--- src/rtl/tk_sync_rr_arbiter.sv ---
// Clocked round-robin arbiter sharing one four-phase resource channel among N
// four-phase requesters arriving from a self-timed domain through synchronisers.

module tk_sync_rr_sync #(
   parameter int STAGES = 2
) (
   input  logic clk,
   input  logic rst_n,
   input  logic d,
   output logic q
);

   logic [STAGES-1:0] chain;

   always_ff @(posedge clk or negedge rst_n) begin
      if (!rst_n) chain <= '0;
      else        chain <= {chain[STAGES-2:0], d};
   end

   assign q = chain[STAGES-1];

endmodule

module tk_sync_rr_arbiter #(
   parameter int N           = 4,
   parameter int SYNC_STAGES = 2,
   parameter int TIMEOUT     = 255,
   localparam int SW         = (N > 1) ? $clog2(N) : 1
) (
   input  logic          clk,
   input  logic          rst_n,
   input  logic [N-1:0]  req,
   output logic [N-1:0]  ack,
   output logic          res_req,
   input  logic          res_ack,
   output logic [SW-1:0] sel,
   output logic          busy,
   output logic          err
);

   localparam int CW = (TIMEOUT > 0) ? $clog2(TIMEOUT + 1) : 1;
   localparam logic [CW-1:0] WD_MAX = CW'(TIMEOUT);

   typedef enum logic [1:0] {IDLE, REQ_UP, ACK_UP, REQ_DN} state_t;

   state_t        state, state_nxt;
   logic [N-1:0]  req_s, ack_nxt;
   logic          res_ack_s, res_req_nxt, found, wd_active, wd_hit;
   logic [SW-1:0] ptr, ptr_nxt, sel_nxt, winner;
   logic [CW-1:0] wd_cnt, wd_nxt;
   int            scan;

   tk_sync_rr_sync #(.STAGES(SYNC_STAGES)) u_req_sync [N-1:0] (
      .clk   (clk),
      .rst_n (rst_n),
      .d     (req),
      .q     (req_s)
   );

   tk_sync_rr_sync #(.STAGES(SYNC_STAGES)) u_ack_sync (
      .clk   (clk),
      .rst_n (rst_n),
      .d     (res_ack),
      .q     (res_ack_s)
   );

   // First set request scanning upward from ptr, wrapping at N.
   always_comb begin
      found  = 1'b0;
      winner = '0;
      scan   = 0;
      for (int k = 0; k < N; k++) begin
         scan = int'(ptr) + k;
         if (scan >= N) scan = scan - N;
         if (!found && req_s[scan]) begin
            found  = 1'b1;
            winner = SW'(scan);
         end
      end
   end

   always_comb begin
      state_nxt   = state;
      sel_nxt     = sel;
      ack_nxt     = ack;
      res_req_nxt = res_req;
      ptr_nxt     = ptr;
      case (state)
         IDLE: if (found) begin
            state_nxt   = REQ_UP;
            sel_nxt     = winner;
            res_req_nxt = 1'b1;
         end
         REQ_UP: if (res_ack_s) begin
            state_nxt    = ACK_UP;
            ack_nxt      = '0;
            ack_nxt[sel] = 1'b1;
         end
         ACK_UP: if (!req_s[sel]) begin
            state_nxt   = REQ_DN;
            res_req_nxt = 1'b0;
         end
         REQ_DN: if (!res_ack_s) begin
            state_nxt = IDLE;
            ack_nxt   = '0;
            ptr_nxt   = (int'(sel) == N - 1) ? '0 : sel + 1'b1;
         end
         default: state_nxt = IDLE;
      endcase
   end

   // Watchdog only runs while waiting on the resource; it restarts on every
   // state change and saturates so err cannot be re-armed by wraparound.
   always_comb begin
      wd_active = (TIMEOUT != 0) && ((state == REQ_UP) || (state == REQ_DN));
      if (state_nxt != state)              wd_nxt = '0;
      else if (wd_active && wd_cnt != WD_MAX) wd_nxt = wd_cnt + 1'b1;
      else                                 wd_nxt = wd_cnt;
      wd_hit = wd_active && (state_nxt == state) && (wd_nxt == WD_MAX);
   end

   always_ff @(posedge clk or negedge rst_n) begin
      if (!rst_n) begin
         state   <= IDLE;
         sel     <= '0;
         ack     <= '0;
         res_req <= 1'b0;
         ptr     <= '0;
         busy    <= 1'b0;
         err     <= 1'b0;
         wd_cnt  <= '0;
      end else begin
         state   <= state_nxt;
         sel     <= sel_nxt;
         ack     <= ack_nxt;
         res_req <= res_req_nxt;
         ptr     <= ptr_nxt;
         busy    <= (state_nxt != IDLE);
         err     <= err | wd_hit;
         wd_cnt  <= wd_nxt;
      end
   end

endmodule

--- config.mk ---
export PLATFORM = ihp-sg13g2
export DESIGN_NAME = tk_sync_rr_arbiter
export DESIGN_NICKNAME = d
export VERILOG_FILES = /design/src/rtl/tk_sync_rr_arbiter.sv
export SDC_FILE = /design/constraint.sdc
export NUM_CORES = 1
export LEC_CHECK = 0
export ABC_AREA = 1
export BUFFER_PORTS_ARGS = -buffer_cell sg13g2_buf_4
export CAP_MARGIN = 20
export CORE_MARGIN = 20
export CORE_UTILIZATION = 52
export DETAILED_ROUTE_END_ITERATION = 7
export PLACE_DENSITY_LB_ADDON = 0.05
export SYNTH_ARGS = -nofsm -noshare
export SYNTH_HDL_FRONTEND = slang
export SYNTH_SLANG_ARGS = --single-unit
--- constraint.sdc ---
create_clock -name clk -period 1.3 [get_ports clk]
set_clock_uncertainty 0.05 [all_clocks]
set_input_delay 0.26 -clock clk [delete_from_list [all_inputs] [get_ports clk]]
set_output_delay 0.26 -clock clk [all_outputs]
set_load 0.01 [all_outputs]
=== Word level (Yosys, flattened, before mapping) ===
Cells that the tools add are included.

* Bitwise operators: 2
* Multiplexer cells: 42
* Add/subtract/negate cells: 9
* Reduce and logical (&&, ||, !) cells: 19
* $lt $le $gt $ge: 10
* Equal/unequal tests: 12

{| class="wikitable"
|+ Operator list
! cell !! number
|-
| $lt 32x4->1 const B || 4
|-
| $mux 32 || 4
|-
| $mux 2 || 9
|-
| $mux 1 || 16
|-
| $mux 8 || 2
|-
| $sub 3x3->4 const B || 3
|-
| $bmux 1 s2 || 5
|-
| $ge 3x3->1 const B || 3
|-
| $add 8x1->8 const B || 1
|-
| $eq 8x8->1 const B || 1
|-
| $mux 4 || 2
|-
| $ne 8x8->1 const B || 1
|-
| $pmux 2 s4 || 1
|-
| $pmux 4 s2 || 1
|-
| $logic_and 1x1->1 || 7
|-
| $add 2x2->3 const B || 2
|-
| $ne 2x2->1 const B || 3
|-
| $reduce_and 3->1 || 2
|-
| $reduce_bool 2->1 || 3
|-
| $eq 2x1->1 const B || 2
|-
| $eq 2x2->1 const B || 2
|-
| $reduce_and 2->1 || 2
|-
| $sub 2x3->4 const B || 1
|-
| $add 2x1->3 const B || 1
|-
| other kinds (14) || 16
|}

* Bits in registers: 31
* Input bits: 7
* Output and inout bits: 9

=== Depth between registers and ports, before layout ===
Gate-level depths: netlist of run 1.

* Depth in word-level cells: 22
* Gate-level depth with buffers: 14
* Depth with buffers taken out: 13

=== Modules after synthesis ===
A second synthesis of run 1 with hierarchy kept.

* Cell total of the unflattened synthesis: 161
* Area, all modules: 2676.2 um^2

{| class="wikitable"
|+ Modules (own cells, without submodules)
! module !! cells each !! instances !! area an instance (um^2) !! seq. area each (um^2)
|-
| tk_sync_rr_arbiter || 151 || 1 || 2186.3 || 1028.8
|-
| tk_sync_rr_sync || 2 || 5 || 98.0 || 98.0
|}

=== Worst setup path after synthesis of run 1 ===
OpenSTA, ideal clock, no wires.

* Kind: reg-to-reg
* Start point: register ptr[0]
* End point: register err
* Setup slack: 0.116 ns
* Buffers on the path: 1
* Setup time: 0.115 ns
* Arrival time: 1.018 ns
* Cell stages (with the launch flop): 13
* Cells stage by stage: dfrbpq_1 buf_16 xor2_1 nor2_1 nor2_2 nand3_1 nand2_2 nand2_2 nand2_2 nand2_2 nor2b_2 nand2_2 nand2_2

* Word-level cells in the longest chain between the ends: 22
* Elaborated cells between the ends (all ways): 46
* Those cells by class: add/sub (7); order compare (4); eq/ne (3); mux (23); bitwise (1); reduce/logical (8)

{| class="wikitable"
|+ Ends and longest elaborated chain
! element !! RTL line !! text
|-
| from (decl) || 49 || <nowiki>logic [SW-1:0] ptr, ptr_nxt, sel_nxt, winner;</nowiki>
|-
| from (signal assigned) || 137 || <nowiki>ptr <= ptr_nxt;</nowiki>
|-
| branches (longest 14 deep; another with $sub 3x3->4) || n/a ||
|-
| $mux 1 (*) || 75 || <nowiki>if (!found && req_s[scan]) begin</nowiki>
|-
| $mux 2 (*) || 89 || <nowiki>IDLE: if (found) begin</nowiki>
|-
| $pmux 2 s4 (*) || 88 || <nowiki>case (state)</nowiki>
|-
| net state_nxt[0] || 46 || <nowiki>state_t state, state_nxt;</nowiki>
|-
| $ne 2x2->1 (*) || 116 || <nowiki>if (state_nxt != state) wd_nxt = '0;</nowiki>
|-
| $mux 8 (*) || 116 ||
|-
| net wd_nxt[1] || 50 || <nowiki>logic [CW-1:0] wd_cnt, wd_nxt;</nowiki>
|-
| $eq 8x8->1 (*) || 119 || <nowiki>wd_hit = wd_active && (state_nxt == state) && (wd_nxt == WD_MAX);</nowiki>
|-
| $logic_and 1x1->1 (*) || 119 ||
|-
| $or 1x1->1 (*) || 139 || <nowiki>err <= err | wd_hit;</nowiki>
|-
| to (signal assigned) || 139 ||
|-
| to (decl) || 38 || <nowiki>output logic err</nowiki>
|}

Mark *: on every way through the listed nets, which the timed path passes. The select of a mux whose other input is x is not followed.
A chain may end at the register's enable or synchronous reset.

=== Worst setup path after layout of run 1 ===
* Start point: register ptr[0]
* End point: register wd_cnt[0]

* Word-level cells in the longest chain between the ends: 19
* Elaborated cells between the ends (all ways): 41
* Those cells by class: add/sub (7); order compare (4); eq/ne (1); mux (23); reduce/logical (6)

{| class="wikitable"
|+ Ends and longest elaborated chain
! element !! RTL line !! text
|-
| branches (longest 14 deep; another with $sub 3x3->4) || n/a ||
|-
| $mux 1 (*) || 75 ||
|-
| $mux 2 (*) || 89 ||
|-
| $pmux 2 s4 (*) || 88 ||
|-
| net state_nxt[0] || 46 ||
|-
| $ne 2x2->1 (*) || 116 ||
|-
| $mux 8 (*) || 116 ||
|-
| net wd_nxt[0] || 50 ||
|-
| to (signal assigned) || 140 || <nowiki>wd_cnt <= wd_nxt;</nowiki>
|-
| to (decl) || 50 ||
|}

Marked as above.

==> impl_metrics.yaml, run 1 <==
synth:
  synth-seq-cells: 31
  ys.flop_type: "dfrbpq_1"
  synth_top_area_cell: "dfrbpq_1"
  syn_inst: 163
  netlist.area_leader.share_pct: 57.06
  synthTopCellsByCount: "dfrbpq_1, nand2_1, inv_1"
  syn_area_per_cell_um2: 16.33
  yosysWarningCount: 1
  synth_area_um2: 2662
  synth.distinct_cells: 24
  syn_nets: 170
  synthTopCellsByArea: "dfrbpq_1, nand2_1, nor2_1"
  yosysSeqAreaShare_pct: 57.06
  synth_most_common_cell: "dfrbpq_1"
final_layout:
  drive_gt1_share_pct: 25.48
  final_core_util_pct: 66.48
  final_nets: 216
  area_growth_pct: 20.72
  num_antenna_cells: 0
  fillers: 241
die:
  core_um2: 4834
  num_io_pins: 16
  die_h_um: 111.5
  start_util_pct: 55.07
  dieArea_um2: 12440
  row_count: 18
  die_x_um: 111.5
  taps: 0
route:
  ant_nets: 0
  routedWlPerCell_um: 20.56
  drt_iter0_markers: 90
  finalWirelength_um: 4276
  vias: 1194
  drc: 0
  first_pass_iters: 4
  vias_per_cell: 5.740
worst_setup_path:
  crit_chain: "buf_8 -> inv_4 -> nand2_2 -> nand2_2 -> nor2_2 -> nor2_2 -> nand3_1 -> nand2_2 -> nand2_2 -> nand2_2 -> nand2_2 -> buf_1 -> nor3_2"
  path_class: "flip-flop to flip-flop"
  path_buf_inv: 3
  cpLargestDelayFamily: "simple AND/OR/NAND/NOR gates"
  worst-path-max-fanout: 7
  cp.depth: 13
  worstRegToRegCells: 13
  crit_slowest_cell: "dfrbpq_2"
  crit_top_cell: "nand2_2"
  cp.required_ps: 1340
  end_kind: "flip-flop"
  cp.arrival_ps: 1290
  critical_path.startpoint_type: "flip-flop"
  critPathMaxStageDelay_ps: 220
clock_tree:
  cts_tree: "done"
  cts.sinks: 31
  clk_latency_ps: 210
  htree_levels: 3
  clockRootBuffer: "buf_4"
  clock_path_buffers: 2
  clkSlewWorstSetupHoldPaths_ps: 30
  cts_buffers: 9
timing:
  slew_headroom_pct: 86.64
  hold_viol: 0
  fmax_mhz: 796.5
  worst_hold_slack_ps: 85.75
  drv_fanout: 0
  fin_crit_sh_pct: 96.58
  rsz0062_at_grt: "true"
  drv_slew: 0
  period_needed_ps: 1255
  setup_viol_count_final: 0
  tightest_slew_ps: 334.9
global_routing:
  metal2_usage_pct: 13.64
  grt-busiest-layer: "Metal2"
  grt_usage_pct: 5.024
  grt_pass1_vias: 1132
  grt_remaining_overflow: 0
  grt_use_metal3_pct: 7.126
  antenna_found_initial: 0
  grt_pass1_wl_um: 6688
  grt_max_degree: 9
  grtUsagemetal4_pct: 0.2346
place:
  portBuffers: 15
  gp_congestion: 0.4757
  dp_hpwl_um: 3147
run:
  maxCapViolations: 0
pwr:
  irDropWorstVdd_mv: 5.271
  p_leak_nw: 120.2
  p_total_mw: 3.385
  powerDensity_nw_per_um2: 1054
min_path:
  hold_path.class: "input port to flip-flop"
  holdPathStages: 1
outcome:
  status: "completed"
[report_power, final]
part           switching, mW  internal [mW]
Sequential             0.123           1.60
Clock                  0.210          0.255
Combinational          0.655          0.545
Total                  0.988           2.40
[sequential cells by signal, summed over array words and instances, names as in the netlist]
signal	cells
u_req_sync.chain	8
err	1
ptr	2
wd_cnt	8
busy	1
state	2
sel	2
res_req	1
u_ack_sync.chain	2
ack	4
[cell usage in the layout, fill, tap and decap left out, types with 4 or more instances in the layout]
| master | Yosys | layout |
|---|---|---|
| a21oi_1 | 12 | 11 |
| buf_1 | 1 | 19 |
| buf_4 | 0 | 24 |
| dfrbpq_1 | 31 | 29 |
| inv_1 | 22 | 23 |
| nand2_1 | 30 | 24 |
| nand2_2 | 7 | 13 |
| nand3_1 | 4 | 4 |
| nor2_1 | 17 | 14 |
| nor2_2 | 1 | 4 |
| nor3_1 | 7 | 5 |
| o21ai_1 | 7 | 7 |
[per-layer routing]
| layer | routed length (µm) | part of all wire, % | vias up |
|---|---|---|---|
| Metal5 | 0 | 0 | - |
| Metal4 | 217 | 5.1 | 0 |
| Metal3 | 1673 | 39 | 31 |
| Metal2 | 2386 | 56 | 526 |
| Metal1 | - | - | 637 |
[worst paths after layout]
path                                             startpoint                                to  slack [ps]
setup / recovery                         ptr[0]$_DFFE_PN0P_               wd_cnt[0]$_DFF_PN0_          40
hold / removal                                       req[3]  u_req_sync[3].chain[0]$_DFF_PN0_          90
setup reg to reg                         ptr[0]$_DFFE_PN0P_               wd_cnt[0]$_DFF_PN0_          40
hold reg to reg            u_req_sync[2].chain[0]$_DFF_PN0_  u_req_sync[2].chain[1]$_DFF_PN0_         140
max in group asynchronous                             rst_n                ack[3]$_DFFE_PN0P_         710
min in group asynchronous                             rst_n               wd_cnt[5]$_DFF_PN0_         200
[metrics by stage]
stage / instance area (µm²) / TNS (ps) / instances / setup WS (ps)
6_report: 3213 / 0 / 208 / 44.52
5_1_grt: 3213 / -299.6 / 208 / -49.47
4_1_cts: 3083 / 0 / 202 / 12.30
3_5_place_dp: 2945 / -31.39 / 192 / -12.49
3_3_place_gp: 2945 / 0 / 192 / 45.44
2_1_floorplan: 2662 / 0 / 163 / 116.3
[what timing repair did]
item	CTS	global route
gates resized for setup	1	18
hold endpoints to repair	0	0
setup buffers	0	6
hold buffers	0	0
setup endpoints to repair	5	14
pin swaps	0	3
[final cells by class]
cell class	instances	area, µm²	share of cell area (%)
repair buffers	37	397.4	12.37
inverters	23	130.6	4.066
clock inverters	1	5.443	0.1694
clock buffers	9	130.6	4.066
flip-flops and latches	31	1522	47.37
multi-input cells	107	1027	31.96
[kinds of logic (layout without fill, tap and decap cells)]
family | after synthesis | count (layout) | share of synthesized area [%]
buffers and inverters | 25 | 70 | 6.885
xor gates and xnor gates | 5 | 5 | 2.727
and+or+nand+nor | 79 | 79 | 25.09
DFF | 31 | 31 | 57.06
AOI/OAI and AO/OA | 23 | 23 | 8.246
[worst reg2reg max path, stage by stage, from the launching register on]
cell      delay, ps
dfrbpq_2        220
buf_8            90
inv_4            40
nand2_2          50
nand2_2          40
nor2_2           40
nor2_2           80
nand3_1         110
nand2_2          50
nand2_2          60
nand2_2          40
nand2_2          90
buf_1           100
nor3_2           60
(Power assumes the default switching activity.)
==> run 2, diff against run 1 <==
CORE_UTILIZATION = 57   (was 52)
clock period = 1.16 ns   (was 1.3 ns; I/O delays follow)
==> run 2 against run 1 <==
Compared with the run above: the run now ends with setup timing unresolved; die area is 5.7% lower; setup slack worse by 180 ps; clock power is 1% lower; largest power group unchanged.
==> impl_metrics.yaml, run 2 (synthesis results as in run 1) <==
outcome:
  status: "complete, but fails checks"
  violations: "setup timing"
global_routing:
  grt_max_degree: 9
  grt_remaining_overflow: 0
  antenna_found_initial: 0
  grt_pass1_wl_um: 7394
  grt_pass1_vias: 1292
  grt_usage_pct: 5.695
die:
  core_um2: 4380
  num_io_pins: 16
  dieArea_um2: 11740
  row_count: 17
  die_h_um: 108.3
  die_x_um: 108.3
  start_util_pct: 60.77
  taps: 0
timing:
  tightest_slew_ps: 235.8
  setup-tns-final_ps: -894.5
  rsz0062_at_grt: "true"
  period_needed_ps: 1292
  drv_slew: 0
  slew_headroom_pct: 90.60
  hold_viol: 0
  postLayoutSetupSlackWorst_ps: -131.9
  fmax_mhz: 774.1
  setup_viol_count_final: 13
  fin_crit_sh_pct: 111.4
  drv_fanout: 0
route:
  vias: 1278
  finalWirelength_um: 4696
  routedWlPerCell_um: 19.25
  vias_per_cell: 5.238
  ant_nets: 0
  drc: 0
  first_pass_iters: 4
  drt_iter0_markers: 40
worst_setup_path:
  cp.arrival_ps: 1350
  worst-path-max-fanout: 6
  critical_path.startpoint_type: "flip-flop"
  cp.required_ps: 1210
  path_class: "flip-flop to flip-flop"
  end_kind: "flip-flop"
final_layout:
  stdcell_area_um2: 3518
  final_nets: 246
  most-common-layout-cells: "buf_1, nand2_1, dfrbpq_1, inv_1, buf_4"
  final_common_cell: "buf_1"
  area_growth_pct: 32.17
  drive_gt1_share_pct: 27.46
  num_antenna_cells: 0
  fillers: 178
  reg.largest.list: "u_req_sync.chain: 8 flops, wd_cnt: 8 flops, ack: 4 flops"
clock_tree:
  clk_latency_ps: 240
  clkSlewWorstSetupHoldPaths_ps: 50
  cts_tree: "done"
  clockRootBuffer: "buf_2"
  clock_path_buffers: 2
  htree_levels: 3
  cts_buffers: 9
  cts.sinks: 31
pwr:
  p_total_mw: 4.046
  powerDensity_nw_per_um2: 1150
  irDropWorstVdd_mv: 7.430
  p_leak_nw: 78.43
place:
  portBuffers: 15
  dp_hpwl_um: 3429
  gp_congestion: 0.4967
  post_dp_cell_area_um2: 3146
run:
  maxCapViolations: 0
min_path:
  hold_path.class: "input port to flip-flop"
-- run 2: cell count changes in the layout (fill, tap and decap cells not counted), moves of 3 or more --
cell           before  now
nor2_1             14   10
nor3_2              2    5
nand2_2            13    9
dfrbpq_2            2    5
inv_2               0    4
nand2_1            24   28
dfrbpq_1           29   26
dlygate4sd3_1       0    3
buf_1              19   49
inv_1              23   19
buf_2               2   13
nor2_2              4    8
nor3_1              5    2
buf_4              24   15
-- run 2: where the power goes --
group	total (mW)	internal, mW	switching [mW]
Sequential	1.94	1.79	0.142
Clock	0.459	0.212	0.247
Combinational	1.65	0.797	0.853
-- run 2: repair_timing --
| item | in CTS | in global routing |
|---|---|---|
| setup buffers | 4 | 8 |
| hold endpoints to repair | 0 | 3 |
| resized for setup | 13 | 17 |
| endpoints found under the setup margin | 13 | 16 |
| pin swaps | 4 | 4 |
| hold buffers | 0 | 3 |
-- run 2: metal layers --
metal   vias to the layer above  routed length [µm]  track usage, %
Metal4                        0                  77               0
Metal1                      702                   -               -
Metal2                      546                2667           14.48
Metal3                       30                1950           8.998
Metal5                        -                   0               0
-- run 2: critical path, stage by stage (launching register included) --
cell and delay [ps]:
dfrbpq_2 250, xor2_1 190, nor2_1 80, nor2_2 60, nand3_1 100, nand2_2 50
nand2_2 50, nand2_2 50, nand2_2 100, buf_1 100, nor3_2 80
-- run 2: cell type report --
class                           count  area [µm²]  area share [%]
Clock buffer                       15       125.2           3.559
Clock inverter                      1       5.443          0.1547
Inverter                           23       137.9           3.920
Multi-Input combinational cell    107        1060           30.12
Sequential cell                    31        1528           43.42
Timing Repair Buffer               67       662.3           18.82
-- run 2: through the flow --
step	cells	worst slack [ps]	utilization (%)	hold slack [ps]
global placement	217	0.7387	71.83	133.7
CTS	236	-76.18	76.59	27.29
detailed placement	217	-89.39	71.83	134.2
global route	244	-201.1	80.32	-1.943
finish	244	-131.9	80.32	27.53
floorplan	163	12.87	-	133.6
-- run 2: worst paths after layout --
check	slack, ps	cells after the start	from	end
min in group asynchronous	160	1	rst_n	wd_cnt[5]$_DFF_PN0_
max in group asynchronous	630	2	rst_n	ack[3]$_DFFE_PN0P_
worst min-delay path	30	1	res_ack	u_ack_sync.chain[0]$_DFF_PN0_
worst max register to register	-130	10	ptr[0]$_DFFE_PN0P_	wd_cnt[0]$_DFF_PN0_
worst max-delay path	-130	10	ptr[0]$_DFFE_PN0P_	wd_cnt[0]$_DFF_PN0_
worst min register to register	150	0	u_req_sync[2].chain[0]$_DFF_PN0_	u_req_sync[2].chain[1]$_DFF_PN0_
